### config.mk
export PLATFORM = asap7
export DESIGN_NAME = decoder_pulse_flat
export DESIGN_NICKNAME = d
export VERILOG_FILES = /design/src/rtl/decoder_pulse_if.sv /design/src/rtl/decoder_pulse.sv /design/src/flat_wrapper.sv
export SDC_FILE = /design/constraint.sdc
export NUM_CORES = 1
export LEC_CHECK = 0
export BUFFER_PORTS_ARGS = -buffer_cell BUFx2_ASAP7_75t_R
export CELL_PAD_IN_SITES_DETAIL_PLACEMENT = 0
export CELL_PAD_IN_SITES_GLOBAL_PLACEMENT = 1
export CORE_AREA = 1.5 1.5 7.7 7.9
export CORNER = TC
export DETAILED_ROUTE_END_ITERATION = 8
export DIE_AREA = 0 0 9.2 9.4
export PLACE_DENSITY_LB_ADDON = 0.08
export SYNTH_ARGS = -nofsm -noshare
export SYNTH_HDL_FRONTEND = slang
export SYNTH_SLANG_ARGS = --single-unit
### constraint.sdc
# times in ps, capacitances in fF
create_clock -name clk -period 380 [get_ports clk]
set_input_delay 76 -clock clk [delete_from_list [all_inputs] [get_ports clk]]
set_output_delay 76 -clock clk [all_outputs]
set_load 1 [all_outputs]
### src/rtl/decoder_pulse_if.sv
// Handshake and output bundle for decoder_pulse.
// The master drives the code and valid and watches the one-hot lines. The slave is the decoder.
interface decoder_pulse_if;
  logic       in_valid;
  logic       in_ready;
  logic       b0;
  logic       b1;
  logic       d0;
  logic       d1;
  logic       d2;
  logic       d3;
  logic       out_valid;
  logic [7:0] dec_count;

  modport master (
    output in_valid,
    output b0,
    output b1,
    input  in_ready,
    input  d0,
    input  d1,
    input  d2,
    input  d3,
    input  out_valid,
    input  dec_count
  );

  modport slave (
    input  in_valid,
    input  b0,
    input  b1,
    output in_ready,
    output d0,
    output d1,
    output d2,
    output d3,
    output out_valid,
    output dec_count
  );
endinterface

### src/rtl/decoder_pulse.sv
// Registered 2-to-4 decoder with a valid/ready input handshake.
// An accepted code drives its one-hot line for HOLD cycles. One all-zero gap
// cycle follows before the next code is taken. dec_count is a wrapping debug
// count of accepted codes.
module decoder_pulse #(
  parameter int unsigned HOLD = 4  // pulse width in cycles, 1..255
) (
  input  logic           clk,
  input  logic           rst_n,
  decoder_pulse_if.slave bus
);

  typedef enum logic [1:0] {
    S_IDLE = 2'd0,
    S_HOLD = 2'd1,
    S_GAP  = 2'd2
  } state_t;

  // The counter starts at HOLD-1. It is tested for zero in S_HOLD, so the
  // line stays high for exactly HOLD cycles after the accepting edge.
  localparam logic [7:0] HOLD_LOAD = 8'(HOLD - 1);

  state_t     state;
  logic [7:0] hold_cnt;
  logic [3:0] d_q;
  logic       out_valid_q;
  logic [7:0] dec_count_q;

  function automatic logic [3:0] decode(input logic [1:0] code);
    logic [3:0] lines;
    lines = '0;
    case (code)
      2'b00:   lines = 4'b0001;
      2'b01:   lines = 4'b0010;
      2'b10:   lines = 4'b0100;
      default: lines = 4'b1000;
    endcase
    return lines;
  endfunction

  // Handshake FSM: accept in IDLE, hold the one-hot line, then one gap cycle.
  always_ff @(posedge clk or negedge rst_n) begin
    if (!rst_n) begin
      state       <= S_IDLE;
      d_q         <= '0;
      out_valid_q <= 1'b0;
      hold_cnt    <= '0;
      dec_count_q <= '0;
    end else begin
      case (state)
        S_IDLE: begin
          if (bus.in_valid) begin
            d_q         <= decode({bus.b1, bus.b0});
            out_valid_q <= 1'b1;
            hold_cnt    <= HOLD_LOAD;
            dec_count_q <= dec_count_q + 8'd1;
            state       <= S_HOLD;
          end
        end
        S_HOLD: begin
          if (hold_cnt == '0) begin
            d_q         <= '0;
            out_valid_q <= 1'b0;
            state       <= S_GAP;
          end else begin
            hold_cnt <= hold_cnt - 8'd1;
          end
        end
        S_GAP: begin
          state <= S_IDLE;
        end
        default: begin
          d_q         <= '0;
          out_valid_q <= 1'b0;
          state       <= S_IDLE;
        end
      endcase
    end
  end

  // Ready depends only on state, so in_valid has no combinational path to in_ready.
  assign bus.in_ready  = (state == S_IDLE);
  assign bus.d0        = d_q[0];
  assign bus.d1        = d_q[1];
  assign bus.d2        = d_q[2];
  assign bus.d3        = d_q[3];
  assign bus.out_valid = out_valid_q;
  assign bus.dec_count = dec_count_q;

  // Output invariants: exactly one line while valid, none otherwise.
  a_onehot_when_valid: assert property (@(posedge clk) disable iff (!rst_n)
    out_valid_q |-> $onehot(d_q));
  a_quiet_when_invalid: assert property (@(posedge clk) disable iff (!rst_n)
    !out_valid_q |-> (d_q == '0));

endmodule

### src/flat_wrapper.sv
// flat-port wrapper written by rule: the top's interface ports become plain ports
module decoder_pulse_flat 
#(
  parameter int unsigned HOLD = 4                                  
)
  (clk, rst_n, bus_in_valid, bus_b0, bus_b1, bus_in_ready, bus_d0, bus_d1, bus_d2, bus_d3, bus_out_valid, bus_dec_count);
  decoder_pulse_if bus_i ();
  input  logic clk;
  input  logic rst_n;
  input wire logic [$bits(bus_i.in_valid)-1:0] bus_in_valid;
  input wire logic [$bits(bus_i.b0)-1:0] bus_b0;
  input wire logic [$bits(bus_i.b1)-1:0] bus_b1;
  output wire logic [$bits(bus_i.in_ready)-1:0] bus_in_ready;
  output wire logic [$bits(bus_i.d0)-1:0] bus_d0;
  output wire logic [$bits(bus_i.d1)-1:0] bus_d1;
  output wire logic [$bits(bus_i.d2)-1:0] bus_d2;
  output wire logic [$bits(bus_i.d3)-1:0] bus_d3;
  output wire logic [$bits(bus_i.out_valid)-1:0] bus_out_valid;
  output wire logic [$bits(bus_i.dec_count)-1:0] bus_dec_count;
  assign bus_i.in_valid = bus_in_valid;
  assign bus_i.b0 = bus_b0;
  assign bus_i.b1 = bus_b1;
  assign bus_in_ready = bus_i.in_ready;
  assign bus_d0 = bus_i.d0;
  assign bus_d1 = bus_i.d1;
  assign bus_d2 = bus_i.d2;
  assign bus_d3 = bus_i.d3;
  assign bus_out_valid = bus_i.out_valid;
  assign bus_dec_count = bus_i.dec_count;
  decoder_pulse #(.HOLD(HOLD)) u_core (.clk(clk), .rst_n(rst_n), .bus(bus_i));
endmodule
# --- Yosys cells after proc, flatten, opt, wreduce, memory -nomap -nowiden ---
# Index checks and enable logic that the tools add are counted.
classes:
  reduce_logical: 8
  n_eq_ne: 7
  add_sub_neg: 2
  n_mux: 13
  bitwise: 1
ops:
  columns: ["operator", "count"]
  rows:
  - ["4-bit case mux with 3 select lines", 2]
  - ["8-bit 2-to-1 mux", 2]
  - ["8-bit case mux with 2 select lines", 1]
  - ["8-bit by 1-bit adder with 8-bit output, second input constant", 1]
  - ["8-bit logical NOT", 1]
  - ["4-bit 2-to-1 mux", 2]
  - ["8-bit by 1-bit subtractor with 8-bit output, second input constant", 1]
  - ["3-bit AND reduction", 2]
  - ["2-bit by 1-bit == test with 1-bit output, second input constant", 2]
  - ["2-bit == test, second input constant", 2]
  - ["2-bit logical NOT", 2]
  - ["2-bit 2-to-1 mux", 2]
  - ["2-bit inequality test, second input constant", 2]
  - ["2-bit case mux with 2 select lines", 1]
  - ["2-bit AND reduction", 2]
  - ["1-bit case mux with 3 select lines", 1]
  - ["1-bit 2-to-1 mux", 2]
  - ["2-bit by 1-bit inequality test with 1-bit output, second input constant", 1]
  - ["2-bit nonzero test", 1]
  - ["1-bit NOT", 1]
totals:
  elab_cells: 36
  output_inout_bits: 14
  input_bits: 5
  register_bits: 23

# --- Depth between registers and ports, before layout ---
# Gate-level depths: netlist of the first run.
logic_depth:
  depth_word: 4
  mapped_depth: 6
  ltp_nobuf: 4

# --- Least setup slack after synthesis of the first run ---
# Ideal clock, no wire load.
synth_path:
  path_type: "flip-flop to flip-flop"
  start: "reg u_core.hold_cnt[0]"
  end: "reg u_core.hold_cnt[5]"
  setup_time_ps: 22.5
  path_slack_ps: 94.5
  required_ps: 357.5
  path_stages_with_launch: 7
  arrival_ps: 263.0
  cell_sequence: "DFFASRHQNx1 > BUFx6f > AND4x1 > BUFx6f > AOI211x1 > NAND3x1 > AO32x1"
synth_via:
  elab_chain_cells: 3
synth_rtl:
  columns: ["item", "line", "text"]
  rows:
  - ["from (decl)", "decoder_pulse.sv:24", "logic [7:0] hold_cnt;"]
  - ["from (signal assigned)", "decoder_pulse.sv:66", "hold_cnt <= hold_cnt - 8'd1;"]
  - ["8-bit by 1-bit subtractor with 8-bit output / 8-bit logical NOT (equally long branches)", "decoder_pulse.sv:66, decoder_pulse.sv:61", null]
  - ["8-bit 2-to-1 mux / 2-bit inequality test (equally long branches)", null, null]
  - ["8-bit case mux with 2 select lines / 3-bit AND reduction (equally long branches)", null, null]
# Parallel ways exist; a longest one is shown, timed or not. The select of a mux whose other input is x is not followed.
# A chain may end at the register's enable or synchronous reset.

# --- Worst setup path in the final report of the first run ---
layout_path:
  start: "reg u_core.hold_cnt[1]"
  end: "reg u_core.hold_cnt[5]"
# Same word-level chain as after synthesis.

==> insert_results.sql, run 1 <==
INSERT INTO impl_metrics (metric_group, metric, value, unit) VALUES
('run_status', 'run_status', 'completed', ''),
('clocking', 'clk_latency', '49', 'ps'),
('timing', 'fin_crit', '323', 'ps'),
('grt', 'grt_first_pass_wirelength', '480', 'µm'),
('clocking', 'cts_tree', 'done', ''),
('timing', 'maxClockFrequency', '3100', 'MHz'),
('clocking', 'path_clk_slew', '39', 'ps'),
('grt', 'global_route.usage.total', '4.24', '%'),
('clocking', 'cts_buffers', '3', ''),
('setup_path', 'slowest_stage_delay_on_critical_path', '77', 'ps'),
('synth', 'synth_seq_area_share', '51.0', '%'),
('setup_path', 'cp.arrival', '355', 'ps'),
('min_path', 'hold_path.class', 'in2async', ''),
('timing', 'clock_skew', '4.49', 'ps'),
('floorplan', 'floorplan.initialDensity', '44.7', '%'),
('flow_run', 'max_cap_viol_count', '0', ''),
('setup_path', 'setup_crit_start_kind', 'flip-flop', ''),
('routing', 'detailedRoute.firstPassIterationCount', '3', ''),
('timing', 'tns', '0', 'ps'),
('floorplan', 'placement_rows', '23', ''),
('cells_and_area', 'flow.area_growth_from_synthesis', '20.7', '%'),
('setup_path', 'r2r_slack', '57', 'ps'),
('setup_path', 'timing.rr.end', 'u_core.hold_cnt[5]', ''),
('setup_path', 'crit_path_cell_trace', 'AND4x1, AOI211x1, NAND3x1, AO32x1', ''),
('setup_path', 'crit_path_start', 'u_core.hold_cnt[1]', ''),
('synth', 'share_of_the_synthesized_area_in_the_top_cell_type', '51.0', '%'),
('clocking', 'post_cts_resize_count', '0', ''),
('setup_path', 'cpLargestDelayFamily', 'simple AND/OR/NAND/NOR gates', ''),
('clocking', 'cts_root_buf', 'BUFx2_ASAP7_75t_R', ''),
('placement', 'placed_cell_area', '20.2', 'µm²'),
('cells_and_area', 'filler_cell_count', '214', ''),
('setup_path', 'crit_path_max_fanout', '10', ''),
('cells_and_area', 'antenna_cells', '0', ''),
('timing', 'timing.final.hold_violations', '0', ''),
('synth', 'synthDominantAreaCellType', 'DFFASRHQNx1_ASAP7_75t_R', ''),
('clocking', 'clock-sinks', '23', ''),
('placement', 'placement_setup_slack', '62.4', 'ps'),
('setup_path', 'critPathCaptureType', 'flip-flop', ''),
('placement', 'port_buffer_count', '18', ''),
('setup_path', 'critPathRequiredTime', '412', 'ps'),
('cells_and_area', 'post_route_cells_drive_above_1_share', '25.2', '%'),
('power', 'vdd_ir_drop_max', '4.01', 'mV'),
('timing', 'final_max_slew_viol_count', '0', ''),
('synth', 'synthDistinctLibCells', '24', ''),
('synth', 'ys.warnings.count', '1', ''),
('routing', 'wirelength', '290', 'µm'),
('timing', 'max_slew.worst_pin.slew', '132', 'ps'),
('floorplan', 'die_w', '9.20', 'µm'),
('routing', 'route.vias.total', '1111', ''),
('grt', 'grt_pass1_vias', '1025', ''),
('timing', 'slew-limit-headroom', '58.8', '%'),
('placement', 'placedCellCount', '193', ''),
('timing', 'layout_setup_ws', '57.2', 'ps'),
('placement', 'estimated_wirelength_of_the_detail_placed_design', '223', 'µm'),
('timing', 'setup_repair_after_global_routing_missed_its_margin', 'no', ''),
('placement', 'gp_routability_congestion', '0.477', ''),
('routing', 'dr.first_iter.drc_count', '37', ''),
('power', 'power.density_cell_area', '15300', 'nW/µm²'),
('setup_path', 'worst_r2r_startpoint', 'u_core.hold_cnt[1]', ''),
('clocking', 'cts-htree-levels', '1', ''),
('power', 'p_leak', '12.4', 'nW'),
('grt', 'grt_max_degree', '24', ''),
('timing', 'finalCritPeriodShare', '84.9', '%'),
('setup_path', 'critical_path.n_buffers_inverters', '0', ''),
('timing', 'hold_slack', '33.2', 'ps'),
('routing', 'post_drt_wl_per_cell', '1.47', 'µm'),
('cells_and_area', 'stdcell_count', '197', ''),
('synth', 'synth-seq-cells', '23', ''),
('clocking', 'cts_setup_buffers', '0', ''),
('floorplan', 'die-area', '86.5', 'µm²'),
('routing', 'postRouteAntennaNets', '0', '');
==> stage by stage <==
step | total power, mW | utilization [%]
after floorplan | 0.250 | -
after global placement | 0.276 | 52.9
after detailed placement | 0.279 | 52.9
after CTS | 0.319 | 54.0
after global routing | 0.329 | 54.0
final | 0.316 | 54.0
==> cells in the mapped netlist <==
cell                     instances
AO21x1_ASAP7_75t_R               8
OR2x2_ASAP7_75t_R                1
INVx1_ASAP7_75t_R               20
AND3x1_ASAP7_75t_R               4
BUFx2_ASAP7_75t_R                4
NAND3x1_ASAP7_75t_R              4
AO32x1_ASAP7_75t_R               1
AOI21x1_ASAP7_75t_R              2
NOR2x1_ASAP7_75t_R               5
NAND2x1_ASAP7_75t_R              4
DFFASRHQNx1_ASAP7_75t_R         23
OR5x1_ASAP7_75t_R                1
OR3x1_ASAP7_75t_R                4
TIEHIx1_ASAP7_75t_R              1
AND4x1_ASAP7_75t_R               3
AND5x1_ASAP7_75t_R               4
AND2x2_ASAP7_75t_R               5
OAI21x1_ASAP7_75t_R              1
AO22x1_ASAP7_75t_R               2
AOI211x1_ASAP7_75t_R             2
BUFx6f_ASAP7_75t_R               2
AO221x1_ASAP7_75t_R              2
XNOR2x2_ASAP7_75t_R              6
OA21x2_ASAP7_75t_R               3
==> metal layers <==
metal  GRT usage (%)  vias to the layer above  routed length (µm)
M4              1.25                       12                  16
M2              9.63                      623                 122
M7                 0                        -                   0
M5              1.08                        0                   7
M6                 0                        0                   0
M3              8.59                       49                 143
M1                 -                      427                   -
==> cells in the final DEF (no fill, tap or decap) <==
cell type                netlist  layout
NAND3x1_ASAP7_75t_R            4       4
AND3x1_ASAP7_75t_R             4       4
AOI211x1_ASAP7_75t_R           2       2
BUFx10_ASAP7_75t_R             0       1
AND5x1_ASAP7_75t_R             4       4
NAND2x1_ASAP7_75t_R            4       4
INVx1_ASAP7_75t_R             20      20
XNOR2x2_ASAP7_75t_R            6       6
AO32x1_ASAP7_75t_R             1       1
NOR2x1_ASAP7_75t_R             5       5
OR2x2_ASAP7_75t_R              1       1
AO22x1_ASAP7_75t_R             2       2
BUFx3_ASAP7_75t_R              0       1
TIEHIx1_ASAP7_75t_R            1      23
AOI21x1_ASAP7_75t_R            2       2
OR5x1_ASAP7_75t_R              1       1
DFFASRHQNx1_ASAP7_75t_R       23      23
AND4x1_ASAP7_75t_R             3       3
BUFx2_ASAP7_75t_R              4      21
OA21x2_ASAP7_75t_R             3       3
OR3x1_ASAP7_75t_R              4       4
AO221x1_ASAP7_75t_R            2       2
OAI21x1_ASAP7_75t_R            1       1
AO21x1_ASAP7_75t_R             8       8
AND2x2_ASAP7_75t_R             5       5
==> worst max-delay path by stage <==
stage	to	cells past startpoint	slack, ps
6_report	u_core.hold_cnt[5]	4	57
5_1_grt	u_core.hold_cnt[5]	4	45
4_1_cts	u_core.hold_cnt[5]	4	58
3_5_place_dp	u_core.hold_cnt[5]	4	62
3_3_place_gp	u_core.hold_cnt[5]	4	70
2_1_floorplan	u_core.hold_cnt[5]	6	94
==> cell families (layout without fill, tap and decap cells) <==
| logic type | after synthesis | after routing | synth area share [%] |
|---|---|---|---|
| simple gates | 35 | 35 | 20.7 |
| buf+inv | 26 | 43 | 8.53 |
| other cells | 1 | 23 | 0.256 |
| compound gates | 21 | 21 | 13.9 |
| flops | 23 | 23 | 51.0 |
| xor+xnor | 6 | 6 | 5.63 |
==> sequential cells by signal, summed over array words and instances, names as in the netlist <==
register / flops
u_core.hold_cnt: 8
u_core.d_q: 4
u_core.bus.dec_count: 8
u_core.bus.out_valid: 1
u_core.state: 2
==> where the power goes <==
part,internal [mW],switching [mW],total (mW)
logic,0.0736,0.0716,0.145
registers,0.103,0.0268,0.129
clock network,0.0192,0.0218,0.0410
==> layout make-up <==
class	instances	area, µm²	share of cell area, %
sequential	23	8.72	42.2
inverter	20	0.875	4.24
multi-input combinational	62	6.88	33.3
tap	46	1.34	6.50
timing repair buffer	19	1.40	6.78
tie	23	1.01	4.87
clock buffer	4	0.423	2.05
Power figures use the tool's default switching activity.
==> inputs of run 2 (changes only) <==
==> constraint.sdc (replaced) <==
# times in ps, capacitances in fF
create_clock -name clk -period 337 [get_ports clk]
set_input_delay 67.4 -clock clk [delete_from_list [all_inputs] [get_ports clk]]
set_output_delay 67.4 -clock clk [all_outputs]
set_load 1 [all_outputs]
==> insert_results.sql, run 2 (synthesized netlist as in run 1, its figures left out) <==
INSERT INTO impl_metrics (metric_group, metric, value, unit) VALUES
('clocking', 'cts_buffers', '3', ''),
('power', 'power.total', '0.359', 'mW'),
('setup_path', 'crit_path_max_fanout', '10', ''),
('power', 'power.density_cell_area', '17200', 'nW/µm²'),
('clocking', 'cts-htree-levels', '1', ''),
('clocking', 'cts.path.max_buffers', '2', ''),
('setup_path', 'critical_path.slowest_cell', 'DFFASRHQNx1_ASAP7_75t_R', ''),
('floorplan', 'die_height', '9.40', 'µm'),
('timing', 'clock_skew', '5.00', 'ps'),
('grt', 'grt_first_pass_wirelength', '457', 'µm'),
('power', 'clock_power_share', '12.8', '%'),
('cells_and_area', 'multi_input_area', '6.88', 'µm²'),
('cells_and_area', 'flow.area_growth_from_synthesis', '21.7', '%'),
('clocking', 'clock-sinks', '23', ''),
('setup_path', 'path_class', 'reg2reg', ''),
('routing', 'postRouteAntennaNets', '0', ''),
('timing', 'maxClockFrequency', '3490', 'MHz'),
('setup_path', 'setup_crit_start_kind', 'flip-flop', ''),
('floorplan', 'die-area', '86.5', 'µm²'),
('cells_and_area', 'antenna_cells', '0', ''),
('power', 'power_frac_comb', '47.4', '%'),
('routing', 'dr.first_iter.drc_count', '8', ''),
('timing', 'fin_crit', '287', 'ps'),
('min_path', 'hold_path.class', 'in2async', ''),
('clocking', 'cts_tree', 'done', ''),
('clocking', 'path_clk_slew', '39', 'ps'),
('placement', 'estimated_wirelength_of_the_detail_placed_design', '223', 'µm'),
('timing', 'final_max_slew_viol_count', '0', ''),
('timing', 'slew-limit-headroom', '58.6', '%'),
('placement', 'gp_routability_congestion', '0.480', ''),
('routing', 'route.vias.total', '1116', ''),
('cells_and_area', 'nNetsFinal', '159', ''),
('timing', 'timing.final.hold_violations', '0', ''),
('setup_path', 'crit_path_cell_trace', 'AND4x1, AOI211x1, NAND3x1, AO32x1', ''),
('power', 'power.share.switching', '37.9', '%'),
('power', 'p_leak', '12.8', 'nW'),
('grt', 'global_route.usage.total', '4.12', '%'),
('clocking', 'cts_hold_buffers', '0', ''),
('floorplan', 'placement_rows', '23', ''),
('cells_and_area', 'ff_latch_area', '8.72', 'µm²'),
('timing', 'hold_slack', '25.2', 'ps'),
('cells_and_area', 'final_cell_mix', 'DFFASRHQNx1_ASAP7_75t_R (23), TIEHIx1_ASAP7_75t_R (23), BUFx2_ASAP7_75t_R (21)', ''),
('setup_path', 'critPathRequiredTime', '369', 'ps'),
('run_status', 'run_status', 'completed', ''),
('setup_path', 'cpLargestDelayFamily', 'compound AO/OA/AOI/OAI gates', ''),
('floorplan', 'fp.coreArea', '38.2', 'µm²'),
('setup_path', 'slowest_stage_delay_on_critical_path', '77', 'ps'),
('power', 'power_share_of_the_sequential_group', '39.8', '%'),
('floorplan', 'io_pins', '19', ''),
('clocking', 'clk_latency', '49', 'ps'),
('placement', 'port_buffer_count', '18', ''),
('routing', 'detailedRoute.firstPassIterationCount', '2', ''),
('cells_and_area', 'post_route_cells_drive_above_1_share', '26.1', '%'),
('floorplan', 'die_w', '9.20', 'µm'),
('timing', 'tns', '0', 'ps'),
('grt', 'grt_overflow', '0', ''),
('routing', 'routed_via_count_divided_by_cell_count', '5.61', ''),
('clocking', 'post_cts_resize_count', '0', ''),
('power', 'net_switching', '0.136', 'mW'),
('routing', 'wirelength', '282', 'µm'),
('routing', 'post_drt_wl_per_cell', '1.42', 'µm'),
('floorplan', 'floorplan.initialDensity', '44.7', '%'),
('grt', 'grt_max_degree', '24', ''),
('grt', 'grt_pass1_vias', '998', ''),
('timing', 'finalCritPeriodShare', '85.1', '%'),
('power', 'cellInternalPower', '0.223', 'mW'),
('power', 'vdd_ir_drop_max', '3.87', 'mV'),
('clocking', 'cts_setup_buffers', '0', ''),
('setup_path', 'cp.arrival', '318', 'ps'),
('timing', 'max_slew.worst_pin.slew', '132', 'ps'),
('routing', 'drcViolationCount', '0', ''),
('flow_run', 'max_cap_viol_count', '0', ''),
('cells_and_area', 'filler_cell_count', '221', ''),
('setup_path', 'critical_path.n_buffers_inverters', '0', ''),
('timing', 'setup_repair_after_global_routing_missed_its_margin', 'no', ''),
('timing', 'setup_viol', '0', ''),
('setup_path', 'critPathCaptureType', 'flip-flop', ''),
('clocking', 'cts_root_buf', 'BUFx2_ASAP7_75t_R', '');
[run 2: changes by cell type in the layout (fill, tap and decap cells not counted)]
cell               change
BUFx3_ASAP7_75t_R      +2
[run 2: cell type report]
class | count | share of cell area [%]
clock buffers | 4 | 2.03
inverters | 20 | 4.20
multi-input cells | 62 | 33.1
repair buffers | 21 | 7.56
well taps | 46 | 6.44
tie cells | 23 | 4.83
flip-flops and latches | 23 | 41.9
[run 2: worst reg2reg max path, stage by stage (launching register included)]
cell and delay [ps]:
DFFASRHQNx1_ASAP7_75t_R 77, AND4x1_ASAP7_75t_R 41, AOI211x1_ASAP7_75t_R 64, NAND3x1_ASAP7_75t_R 52
AO32x1_ASAP7_75t_R 35
[run 2: metrics by stage]
stage | cell area [µm²] | worst slack [ps] | instances | utilization (%)
final | 20.8 | 50.3 | 199 | 54.5
after global routing | 20.8 | 39.0 | 199 | 54.5
after CTS | 20.8 | 50.5 | 199 | 54.5
after detailed placement | 20.4 | 53.4 | 195 | 53.4
after global placement | 20.4 | 58.1 | 195 | 53.4
after floorplan | 18.1 | 51.5 | 134 | -
[run 2: per-layer routing]
metal,global-route usage [%],vias up,routed length (µm)
M6,0,0,0
M5,1.62,0,9
M3,8.19,55,141
M1,-,431,-
M7,0,-,0
M2,8.94,617,110
M4,1.34,13,20
[run 2: worst paths after layout]
| kind | startpoint | end | slack [ps] | depth (start not counted) |
|---|---|---|---|---|
| max | u_core.hold_cnt[1] | u_core.hold_cnt[5] | 50 | 4 |
| min | rst_n | u_core.d_q[3] | 25 | 1 |
| max reg2reg | u_core.hold_cnt[1] | u_core.hold_cnt[5] | 50 | 4 |
| min reg2reg | u_core.hold_cnt[7] | u_core.hold_cnt[7] | 67 | 1 |
| max in group asynchronous | rst_n | u_core.bus.dec_count[2] | 285 | 1 |
| min in group clk | bus_b1 | u_core.d_q[2] | 54 | 3 |
[run 2: power by group through the flow]
stage	Combinational (mW)	Sequential [mW]	Clock, mW
after floorplan	0.142	0.140	0
after global placement	0.169	0.146	0
after detailed placement	0.171	0.146	0
after CTS	0.172	0.143	0.0470
after global routing	0.179	0.145	0.0494
final	0.170	0.143	0.0458
